`src/rtl/if_pkg.sv`:
```
`timescale 1ns/1ps
// Shared types and constants for the instruction-fetch front end.
package if_pkg;

  localparam logic [31:0] HALT_WORD_DEFAULT = 32'hFFFF_FFFF;
  localparam logic [31:0] PC_STEP           = 32'd4;

  typedef struct packed {
    logic [31:0] pc;
    logic [31:0] instr;
  } fetch_entry_t;

endpackage

```
`src/rtl/if_fifo.sv`:
```
`timescale 1ns/1ps
// Generic DEPTH x WIDTH synchronous FIFO with flush; head is read straight
// from register storage, so a pushed word is visible on the following cycle.
module if_fifo #(
  parameter int DEPTH = 4,
  parameter int WIDTH = 64
) (
  input  logic                     clk_i,
  input  logic                     rst_i,
  input  logic                     push_i,
  input  logic                     pop_i,
  input  logic                     flush_i,
  input  logic [WIDTH-1:0]         data_i,
  output logic                     full_o,
  output logic                     empty_o,
  output logic [$clog2(DEPTH):0]   count_o,
  output logic [WIDTH-1:0]         head_o
);

  localparam int AW = $clog2(DEPTH);
  localparam logic [AW:0] FULL_COUNT = (AW+1)'(DEPTH);

  logic [WIDTH-1:0] mem_q [DEPTH];
  logic [AW-1:0]    wr_ptr_q;
  logic [AW-1:0]    rd_ptr_q;
  logic [AW:0]      count_q;

  // NOTE: storage is reset too, so the head reads as zero rather than X
  // before the first push; this is cheap at these depths.
  always_ff @(posedge clk_i or posedge rst_i) begin
    if (rst_i) begin
      for (int i = 0; i < DEPTH; i++) mem_q[i] <= '0;
      wr_ptr_q <= '0;
      rd_ptr_q <= '0;
      count_q  <= '0;
    end else if (flush_i) begin
      wr_ptr_q <= '0;
      rd_ptr_q <= '0;
      count_q  <= '0;
    end else begin
      if (push_i) begin
        mem_q[wr_ptr_q] <= data_i;
        wr_ptr_q        <= wr_ptr_q + AW'(1);
      end
      if (pop_i) rd_ptr_q <= rd_ptr_q + AW'(1);
      case ({push_i, pop_i})
        2'b10:   count_q <= count_q + (AW+1)'(1);
        2'b01:   count_q <= count_q - (AW+1)'(1);
        default: count_q <= count_q;
      endcase
    end
  end

  assign full_o  = (count_q == FULL_COUNT);
  assign empty_o = (count_q == '0);
  assign count_o = count_q;
  assign head_o  = mem_q[rd_ptr_q];

endmodule

```
`src/rtl/if_fetch_queue.sv`:
```
`timescale 1ns/1ps
// Instruction-fetch front end: PC generation, prefetch queue toward decode,
// redirect-with-flush and halt-sentinel finish detection with a drain delay.
module if_fetch_queue
  import if_pkg::*;
#(
  parameter logic [31:0] RESET_PC  = 32'h0000_0000,
  parameter int          DEPTH     = 4,
  parameter logic [31:0] HALT_WORD = HALT_WORD_DEFAULT,
  parameter int          FIN_DELAY = 7
) (
  input  logic        CLOCK,
  input  logic        RESET,
  output logic [31:0] imem_addr,
  input  logic [31:0] imem_data,
  input  logic        redirect_valid,
  input  logic [31:0] redirect_pc,
  output logic        out_valid,
  input  logic        out_ready,
  output logic [31:0] out_instr,
  output logic [31:0] out_pc,
  output logic [31:0] out_pc4,
  output logic        fin
);

  localparam int          CW       = $clog2(DEPTH) + 1;
  localparam logic [7:0]  FIN_LAST = 8'(FIN_DELAY - 1);

  logic [31:0]  fetch_pc_q, fetch_pc_d;
  logic         halt_seen_q, halt_seen_d;
  logic [7:0]   drain_cnt_q, drain_cnt_d;
  logic         fin_q, fin_d;

  logic         fifo_full, fifo_empty, push, pop, fetch_en, is_halt;
  logic [CW-1:0] fifo_count;
  fetch_entry_t head, new_entry;
  logic [31:0]  redirect_aligned;

  assign redirect_aligned = redirect_pc & ~32'h3;
  assign is_halt   = (imem_data == HALT_WORD);
  assign fetch_en  = ~redirect_valid & ~halt_seen_q & ~fin_q;
  assign pop       = ~fifo_empty & out_ready & ~redirect_valid;
  assign push      = fetch_en & ~is_halt & (~fifo_full | pop);
  assign new_entry = '{pc: fetch_pc_q, instr: imem_data};

  if_fifo #(
    .DEPTH (DEPTH),
    .WIDTH ($bits(fetch_entry_t))
  ) u_fifo (
    .clk_i   (CLOCK),
    .rst_i   (RESET),
    .push_i  (push),
    .pop_i   (pop),
    .flush_i (redirect_valid),
    .data_i  (new_entry),
    .full_o  (fifo_full),
    .empty_o (fifo_empty),
    .count_o (fifo_count),
    .head_o  (head)
  );

  // NOTE: every next-state signal gets a hold default first so that no
  // path through this block leaves one unassigned and infers a latch.
  always_comb begin
    fetch_pc_d  = fetch_pc_q;
    halt_seen_d = halt_seen_q;
    drain_cnt_d = drain_cnt_q;
    fin_d       = fin_q;
    if (redirect_valid) begin
      fetch_pc_d  = redirect_aligned;
      halt_seen_d = 1'b0;
      drain_cnt_d = '0;
    end else begin
      if (push) fetch_pc_d = fetch_pc_q + PC_STEP;
      if (fetch_en && is_halt) halt_seen_d = 1'b1;
      // Finish only once the sentinel is seen and decode has taken everything.
      if (halt_seen_q && fifo_count == '0 && !fin_q) begin
        if (drain_cnt_q == FIN_LAST) fin_d = 1'b1;
        else                         drain_cnt_d = drain_cnt_q + 8'd1;
      end
    end
  end

  // NOTE: state registers use non-blocking assignments only, so every
  // register samples the same pre-edge values.
  always_ff @(posedge CLOCK or posedge RESET) begin
    if (RESET) begin
      fetch_pc_q  <= RESET_PC;
      halt_seen_q <= 1'b0;
      drain_cnt_q <= '0;
      fin_q       <= 1'b0;
    end else begin
      fetch_pc_q  <= fetch_pc_d;
      halt_seen_q <= halt_seen_d;
      drain_cnt_q <= drain_cnt_d;
      fin_q       <= fin_d;
    end
  end

  assign imem_addr = fetch_pc_q;
  assign out_valid = ~fifo_empty;
  assign out_instr = out_valid ? head.instr : '0;
  assign out_pc    = out_valid ? head.pc : '0;
  assign out_pc4   = out_valid ? head.pc + PC_STEP : '0;
  assign fin       = fin_q;

endmodule

```
`config.mk`:
```
export PLATFORM = asap7
export DESIGN_NAME = if_fetch_queue
export DESIGN_NICKNAME = d
export VERILOG_FILES = /design/src/rtl/if_pkg.sv /design/src/rtl/if_fifo.sv /design/src/rtl/if_fetch_queue.sv
export SDC_FILE = /design/constraint.sdc
export NUM_CORES = 1
export LEC_CHECK = 0
export BUFFER_PORTS_ARGS = -buffer_cell BUFx2_ASAP7_75t_R
export CAP_MARGIN = 0
export CORE_MARGIN = 2
export CORE_UTILIZATION = 45
export CORNER = WC
export DETAILED_ROUTE_END_ITERATION = 10
export GPL_ROUTABILITY_DRIVEN = 0
export PLACE_DENSITY = 0.63
export SKIP_CTS_REPAIR_TIMING = 1
export SLEW_MARGIN = 20
export SYNTH_ARGS = -nofsm -noshare
export SYNTH_HDL_FRONTEND = slang
export SYNTH_SLANG_ARGS = --single-unit
```
`constraint.sdc`:
```
# times in ps, capacitances in fF
create_clock -name CLOCK -period 2150 [get_ports CLOCK]
set_clock_uncertainty 5 [all_clocks]
set_input_delay 322.5 -clock CLOCK [delete_from_list [all_inputs] [get_ports CLOCK]]
set_output_delay 322.5 -clock CLOCK [all_outputs]
set_load 1 [all_outputs]
```
Word-level counts from Yosys, hierarchy flattened
Index checks and enable logic that the tools add are counted.
{"block": "op_classes", "reduce_logical": 14, "addsub": 7, "n_mux": 22, "n_bitwise": 15, "eq_ne": 6, "n_lt_le_gt_ge": 3}
{"op": "256-bit bitwise mux", "count": 1}
{"op": "64-bit two-way mux", "count": 3}
{"op": "32-bit two-way mux", "count": 5}
{"op": "64-bit binary-select mux with 2-bit select", "count": 1}
{"op": "64-bit demux with 2-bit select", "count": 1}
{"op": "32-bit by 3-bit adder with 32-bit output (second input constant)", "count": 2}
{"op": "32-bit == test (second input constant)", "count": 1}
{"op": "8-bit two-way mux", "count": 3}
{"op": "8-bit by 1-bit adder with 8-bit output (second input constant)", "count": 1}
{"op": "8-bit by 3-bit == test with 1-bit output (second input constant)", "count": 1}
{"op": "2-bit two-way mux", "count": 4}
{"op": "2-bit nonzero test", "count": 4}
{"op": "1-bit bitwise AND", "count": 6}
{"op": "3-bit >= comparator (second input constant)", "count": 2}
{"op": "1-bit NOT", "count": 6}
{"op": "2-bit NOT with 3-bit output", "count": 2}
{"op": "3-bit one-hot mux with 2 select lines", "count": 1}
{"op": "2-bit by 1-bit adder with 2-bit output (second input constant)", "count": 2}
{"op": "1-bit logical AND", "count": 4}
{"op": "2-bit AND reduction", "count": 2}
{"op": "3-bit by 1-bit adder with 3-bit output (second input constant)", "count": 1}
{"op": "3-bit == test (second input constant)", "count": 1}
{"op": "3-bit zero test", "count": 1}
{"op": "3-bit by 1-bit less-than comparator with 1-bit output (second input constant)", "count": 1}
{"op": "10 further kinds", "count": 11}
{"block": "word_totals", "in_bits": 68, "output_inout_bits": 130, "ff_bits": 305}

Depth between registers and ports, before layout
Gate-level depths: netlist (run 1).
{"block": "depth", "ltp_word": 9, "depth_mapped": 11}

Hierarchy
Synthesis (run 1) repeated with hierarchy kept, for this count alone.
{"block": "unflattened", "hier_cells": 1800, "area_unflattened_um2": 262.046}
{"module": "if_fifo", "n_inst": 1, "cells_each": 1299, "seq_area_each_um2": 99.698, "area_each_um2": 200.067}
{"module": "if_fetch_queue", "n_inst": 1, "cells_each": 501, "seq_area_each_um2": 15.163, "area_each_um2": 61.980}

Worst setup path after synthesis (run 1)
OpenSTA, ideal clock, no wires.
{"block": "synth_timing", "kind": "reg2out", "from": "register u_fifo.rd_ptr_q[0]", "to": "output port out_pc4[28]", "n_path_buf": 4, "setup_slack_ps": 1235.2, "stages_incl_launch_ff": 12, "arrival_time_ps": 587.3, "cell_sequence": "DFFASRHQNx1 -> BUFx4f -> BUFx2 -> AND2x2 -> AO211x2 -> AOI22x1 -> AND4x1 -> AND3x1 -> BUFx3 -> AND5x1 -> OA211x2 -> BUFx3"}
{"block": "synth_via", "elab_chain_len": 6}
{"item": "start, declared", "line": "if_fifo.sv:25", "text": "logic [AW-1:0] rd_ptr_q;"}
{"item": "start signal, assigned", "line": "if_fifo.sv:45", "text": "if (pop_i) rd_ptr_q <= rd_ptr_q + AW'(1);"}
{"item": "2-bit NOT with 3-bit output (implied by the code)", "line": "if_fifo.sv:57", "text": "assign head_o = mem_q[rd_ptr_q];"}
{"item": "64-bit binary-select mux with 2-bit select", "line": "if_fifo.sv:57"}
{"item": "64-bit two-way mux (implied by the code) (2 in a row)", "line": "if_fifo.sv:57"}
{"item": "32-bit by 3-bit adder with 32-bit output", "line": "if_fetch_queue.sv:104", "text": "assign out_pc4 = out_valid ? head.pc + PC_STEP : '0;"}
{"item": "32-bit two-way mux", "line": "if_fetch_queue.sv:104"}
{"item": "end, declared", "line": "if_fetch_queue.sv:22", "text": "output logic [31:0] out_pc4,"}
No other way between the ends. The select of a mux whose other input is x is not followed.

Worst setup path after layout (run 1)
{"block": "layout_timing", "from": "register u_fifo.rd_ptr_q[0]", "to": "output port out_pc4[23]"}
The elaborated chain is that of the path after synthesis.

==> flow_metrics.tcl, run 1 <==
set metrics [dict create \
    status "finished clean" \
    placementRows 85 \
    worst_hold_path.num_cells 2 \
    ff2ff_setup_slack_ps 1277 \
    yosys_most_used_dff "DFFASRHQNx1" \
    reg2regPathDepth 11 \
    highest_cell_delay_on_the_worst_timing_path_ps 179 \
    num_antenna_cells 0 \
    power.ir.vdd_worst_mv 0.602 \
    worst_slack_ps 857 \
    fin_tns_setup_ps 0 \
    regToRegEndpoint "u_fifo.mem_q[180]" \
    die_area_sq_um 740 \
    worst_slew_pin_slew_ps 250 \
    worstSkewPairLatency_ps 126 \
    timing.critical_path.cells "INVx2 > BUFx2 > AO211x2 > AOI22x1 > AND4x1 > AND3x1 > BUFx4f > BUFx4f > XOR2x2 > AND2x2 > BUFx2" \
    clk_pin_slew_ps 21 \
    grt_setup_unrepaired "false" \
    route.layer.m2.wl_um 2240 \
    first_global_vias 15100 \
    grt_start_max_net_pins 79 \
    drt_iter0_drc 462 \
    cts_made_buffers 19 \
    pin_count 198 \
    yosysMostFrequentCell "NAND2x1" \
    floorplan.initialDensity 0.457 \
    critical_path_class "flop to output port" \
    route.antenna.remaining_nets 0 \
    die_y_um 27.2 \
    synth_area_leader_cell "DFFASRHQNx1" \
    vias 17000 \
    finalCriticalPeriod_ps 1293 \
    cts.path.max_buffers 3 \
    worst_hold_startpoint "u_fifo.mem_q[230]" \
    dr_wl_m3_um 2730 \
    core_area_sq_um 530 \
    cap_viol_max_count 0 \
    synth_top_cell_area_share 0.461 \
    wire_length_of_the_first_global_routing_pass_um 8700 \
    synthTopCellsByArea "DFFASRHQNx1 (46%), NAND2x1 (12%), OA21x2 (12%), OA211x2 (4.7%), BUFx2 (3.5%)" \
    min_to "u_fifo.mem_q[230]" \
    clkSinkCount 295 \
    reg2reg_from "u_fifo.count_o[0]" \
    synthesis.area_per_instance_sq_um 0.142 \
    portBuffers 189 \
    finalSetupViolCount 0 \
    leading_post_synthesis_cells_by_instance_count "NAND2x1 (336), DFFASRHQNx1 (295), OA21x2 (287)" \
    m4_wirelength_um 608 \
    drt_pass1_iterations 4 \
    worst_setup_path_start_kind "flop" \
    totalWireLength_um 5750 \
    clock_tree_from_tritoncts "done" \
    final_min_period_over_clock_period 0.601 \
    flow.area_growth_from_synthesis_pct 14.4 \
    cts_root_buf "BUFx8" \
    syn-cell-area_sq_um 242 \
    finalHoldViolCount 0 \
    async_flop_share 1.00 \
    worst_ep_required_time_ps 1823 \
    ys_seq_area_frac 0.461 \
    wire_per_inst_um 2.49 \
    maxSlewHeadroom 0.219 \
    post-place-ws_ps 920 \
    ys_ff_latch 295 \
    die-width_um 27.2 \
    fmax_mhz 773 \
    cp_slowest_cell "DFFASRHQNx1" \
    fin_nets 2194 \
    globalRouteTotalUtil 0.0912 \
    post-route-util 0.523 \
    power.static_leakage_nw 2700 \
    grt_remaining_overflow 0 \
    post_drt_via_cell_ratio 7.38 \
    h-tree-depth 1 \
    end_kind "output port" \
    path_max_fanout 18 \
    drc 0 \
    synthesized_netlist_cell_count 1711 \
    hpwl_um 3820 \
    post_synth_num_cell_types 37 \
    power.density_mw_per_mm2 1800 \
    hold_path_class "flop to flop" \
    worstPathArrival_ps 966 \
    post_route_cells_drive_above_1_share 0.391 \
    synth.yosys.warnings 1 \
    final-max-slew-violation-count 0 \
]
## worst max-delay path, delay by kind of cell, from the launching register on
family / cells / cell delay, ps
xor gates and xnor gates: 1 / 44
buffers and inverters: 5 / 334
AOI/OAI and AO/OA: 2 / 95
and+or+nand+nor: 3 / 173
DFF: 1 / 179
## worst max-delay path by stage
stage                                   from              to  slack (ps)  cells past startpoint
after floorplan                        RESET  drain_cnt_q[0]         385                      1
after global placement    u_fifo.rd_ptr_q[0]     out_pc4[28]         927                      9
after detailed placement  u_fifo.rd_ptr_q[0]     out_pc4[28]         920                      9
after CTS                 u_fifo.rd_ptr_q[0]     out_pc4[28]         785                      9
after global routing      u_fifo.rd_ptr_q[0]     out_pc4[23]         815                     11
final                     u_fifo.rd_ptr_q[0]     out_pc4[23]         857                     11
## power by group
group / leakage, nW / internal [W] / switching [W]
combinational: 1790 / 0.000103 / 0.0000804
sequential: 751 / 0.000184 / 0.0000291
clock: 159 / 0.0000560 / 0.0000447
total: 2700 / 0.000343 / 0.000154
## cell usage in the layout (no fill, tap or decap), types with 3 or more instances in the layout
master / n
AO32x1: 16
DFFASRHQNx1: 295
TIELOx1: 6
BUFx2: 202
OR3x1: 20
AOI22x1: 4
AO21x1: 67
AND2x2: 77
BUFx5: 8
BUFx3: 6
OR5x1: 4
BUFx12f: 3
AOI21x1: 9
TIEHIx1: 295
XOR2x2: 6
XNOR2x2: 18
INVx3: 5
OR4x1: 10
BUFx8: 11
NOR3x1: 4
OA222x2: 3
BUFx16f: 20
INVx1: 143
AO211x2: 17
AND4x1: 10
NAND2x1: 336
NOR2x1: 15
AND5x1: 10
AND3x1: 30
BUFx4f: 4
OA21x2: 287
OA211x2: 98
OAI21x1: 17
OR2x2: 64
## cell type report
cell class              instances  area, sq um
clock buffers                  30         7.41
clock inverters                 3        0.219
fillers                      2825          253
inverters                     148         6.60
multi-input cells            1134          114
flip-flops and latches        295          112
well taps                     170         4.96
tie cells                     301         13.2
repair buffers                227         19.0
## metrics by stage
| step | hold slack [ps] | cell area (sq um) | power [W] | std cells |
|---|---|---|---|---|
| final | 96.8 | 277 | 0.000500 | 2308 |
| after global routing | 99.2 | 277 | 0.000518 | 2308 |
| after CTS | 96.5 | 275 | 0.000501 | 2298 |
| after detailed placement | 95.7 | 267 | 0.000400 | 2265 |
| after global placement | 94.0 | 267 | 0.000397 | 2263 |
| after floorplan | 90.3 | 255 | 0.000370 | 2010 |
## flip-flops by register name, summed over array words and instances, names as in the netlist
signal           flops
drain_cnt_q          8
u_fifo.count_o       3
halt_seen_q          1
imem_addr           30
u_fifo.wr_ptr_q      2
u_fifo.mem_q       248
fin                  1
u_fifo.rd_ptr_q      2
## cells by family after synthesis
| kind of cell | after synthesis | synth area share |
|---|---|---|
| AOI/OAI and AO/OA | 528 | 0.240 |
| xor gates and xnor gates | 24 | 0.0159 |
| other | 2 | 0.000361 |
| buffers and inverters | 280 | 0.0675 |
| and+or+nand+nor | 582 | 0.215 |
| DFF | 295 | 0.461 |
## routing by layer
layer / track usage / part of all wire
M7: 0 / 0
M5: 0.0167 / 0.029
M4: 0.0267 / 0.11
M6: 0 / 0
M3: 0.183 / 0.48
M2: 0.219 / 0.39
Power figures use the tool's default switching activity.
==> inputs of run 2 (changes only) <==
Settings changed: ABC_AREA from default to 1.
Clock period 2150 ps to 1230 ps, I/O delays scaled along.
==> run 2 against run 1 <==
Net effect: clock-buffer cell count down 1; routed wire length grew 1.0%; non-clock buffer count is 8 lower; worst setup slack lost 670 ps; synthesized cell count up 2.0%; critical path depth increased by 3; die area is 2.7% higher; utilization fell by 0.74 points; sequential power increased by 87%.
==> flow_metrics.tcl, run 2 <==
set metrics [dict create \
    post-place-ws_ps 350 \
    worst_setup_path_start_kind "flop" \
    cellInternalPower_w 0.000654 \
    route.antenna.remaining_nets 0 \
    die_area_sq_um 760 \
    worstPathArrival_ps 858 \
    clk_pin_slew_ps 24 \
    clkSinkCount 295 \
    registers.top_by_ff_count "u_fifo.mem_q" \
    wire_per_inst_um 2.48 \
    m4_wirelength_um 573 \
    first_global_vias 15700 \
    fillerInstances 2878 \
    num_antenna_cells 0 \
    critical_path_class "flop to output port" \
    cts.path.max_buffers 3 \
    hold_path_class "input pin to flop" \
    core_area_sq_um 545 \
    worstSkewPairLatency_ps 126 \
    cts_root_buf "BUFx8" \
    floorplan.initialDensity 0.458 \
    yosys_most_used_dff "DFFASRHQNx1" \
    hpwl_um 3830 \
    finalHoldViolCount 0 \
    register_area_sq_um 112 \
    gr-usage-m2 0.217 \
    fin_nets 2227 \
    cts_made_buffers 19 \
    clock_tree_from_tritoncts "done" \
    grt_setup_unrepaired "false" \
    die-width_um 27.6 \
    largest_reg_flops 248 \
    fmax_mhz 955 \
    cap_viol_max_count 0 \
    h-tree-depth 1 \
    synth_area_leader_cell "DFFASRHQNx1" \
    leading_post_synthesis_cells_by_instance_count "NOR2x1 (298), DFFASRHQNx1 (295), AO21x1 (293)" \
    power.share.combinational 0.461 \
    dr_wl_m3_um 2800 \
    ys_seq_area_frac 0.447 \
    grt_start_max_net_pins 126 \
    worst_ep_required_time_ps 1041 \
    pwr-share-clk 0.159 \
    multiInputGateArea_sq_um 123 \
    global_route.peak_usage_layer "M2" \
    die_y_um 27.6 \
    yosysMostFrequentCell "NOR2x1" \
    synthesis.area_per_instance_sq_um 0.143 \
    finalSetupViolCount 0 \
    fin_tns_setup_ps 0 \
    finalCriticalPeriod_ps 1047 \
    ys_ff_latch 295 \
    synthTopCellsByArea "DFFASRHQNx1 (45%), NOR2x1 (10%), AO21x1 (10%), NAND2x1 (6.9%), OA21x2 (5.6%)" \
    drt_pass1_iterations 4 \
    power.ir.vdd_worst_mv 1.25 \
    totalWireLength_um 5810 \
    p_sw_w 0.000397 \
    synth.yosys.warnings 1 \
    syn-cell-area_sq_um 250 \
    post_route_cells_drive_above_1_share 0.219 \
    final_min_period_over_clock_period 0.851 \
    p_sw_frac 0.377 \
    power.density_mw_per_mm2 3750 \
    grt_use_m3 0.181 \
    post_synth_num_cell_types 39 \
    synth_top_cell_area_share 0.447 \
    wire_length_of_the_first_global_routing_pass_um 8960 \
    globalRouteTotalUtil 0.0898 \
    worst_slack_ps 183 \
    grt_remaining_overflow 0 \
    async_flop_share 1.00 \
    pin_count 198 \
    layout.cells.most_common_list "NOR2x1 (298), DFFASRHQNx1 (295), TIEHIx1 (295)" \
    synthesized_netlist_cell_count 1745 \
    worst_slew_pin_slew_ps 245 \
    final-max-slew-violation-count 0 \
    layout_commonest_cell "NOR2x1" \
    power_frac_seq 0.380 \
    end_kind "output port" \
    grtUsagem4 0.0239 \
    placementRows 86 \
    portBuffers 189 \
    drc 0 \
    drt_iter0_drc 381 \
    path_max_fanout 32 \
    route.layer.m2.wl_um 2250 \
    status "finished clean" \
    post_drt_via_cell_ratio 7.45 \
    maxSlewHeadroom 0.234 \
    power.static_leakage_nw 2570 \
    vias 17500 \
    flow.area_growth_from_synthesis_pct 12.5 \
]
## run 2: cell count changes in the layout (fill, tap and decap cells not counted), sizes merged, moves of 16 or more
| cell | change |
|---|---|
| NOR2 | +301 |
| AO21 | +226 |
| OA21 | -151 |
| NAND2 | -128 |
| OA211 | -96 |
| INV | -79 |
| OAI21 | +67 |
| OR2 | -63 |
| AND2 | -53 |
| AOI21 | +43 |
| OAI22 | +27 |
| AO211 | -17 |
| XNOR2 | -17 |
| AO32 | -16 |
## run 2: area by class of cell
cell class,instances,share of cell area
inverters,68,0.0117
clock buffers,29,0.0244
flip-flops and latches,295,0.398
repair buffers,219,0.0639
multi-input cells,1255,0.436
well taps,172,0.0178
clock inverters,4,0.00109
tie cells,301,0.0469
## run 2: path summary, 6_finish.rpt
check / from / end / slack (ps) / cells past startpoint
setup / recovery: u_fifo.rd_ptr_q[0] / out_pc4[18] / 183 / 14
hold / removal: redirect_pc[4] / imem_addr[4] / 80 / 3
setup reg to reg: u_fifo.count_o[0] / u_fifo.mem_q[154] / 576 / 8
hold reg to reg: drain_cnt_q[4] / drain_cnt_q[4] / 84 / 1
max in group asynchronous: RESET / u_fifo.mem_q[9] / 886 / 3
min in group asynchronous: RESET / u_fifo.mem_q[136] / 93 / 2
## run 2: power by group through the flow
| stage | logic (W) | clock network (W) | registers, W |
|---|---|---|---|
| final | 0.000485 | 0.000168 | 0.000401 |
| after floorplan | 0.000392 | 0 | 0.000399 |
| after global routing | 0.000513 | 0.000177 | 0.000406 |
| after global placement | 0.000481 | 0 | 0.000403 |
| after CTS | 0.000486 | 0.000170 | 0.000401 |
| after detailed placement | 0.000484 | 0 | 0.000404 |
## run 2: worst max-delay path, cell delays in order, from the launching register on
cell	delay [ps]
DFFASRHQNx1	138
BUFx6f	73
BUFx16f	51
BUFx16f	53
OAI21x1	20
NOR2x1	25
NOR2x1	42
INVx1	28
NOR2x1	26
NAND2x2	40
NOR2x2	41
NAND2x1	47
XNOR2x2	65
NOR2x1	15
BUFx2	37
## run 2: per-layer routing
layer	vias up	share of wire
M4	165	0.099
M7	-	0
M3	965	0.48
M1	6328	-
M2	10000	0.39
M5	0	0.032
M6	0	0
## run 2: stage by stage
stage	cells	hold slack (ps)	area, sq um	power (W)	util
floorplan	2044	79.8	263	0.000790	-
global route	2343	75.0	281	0.00110	0.515
finish	2343	80.1	281	0.00105	0.515
CTS	2337	76.5	279	0.00106	0.512
global placement	2304	84.0	272	0.000884	0.499
detailed placement	2304	84.6	272	0.000888	0.499
## run 2: cell families (layout without fill, tap and decap cells)
| kind of cell | after synthesis | in the layout | share of synthesized area |
|---|---|---|---|
| and+or+nand+nor | 617 | 617 | 0.225 |
| xor gates and xnor gates | 22 | 22 | 0.0141 |
| other | 2 | 301 | 0.000350 |
| AOI/OAI and AO/OA | 616 | 616 | 0.252 |
| buffers and inverters | 193 | 320 | 0.0616 |
| DFF | 295 | 295 | 0.447 |
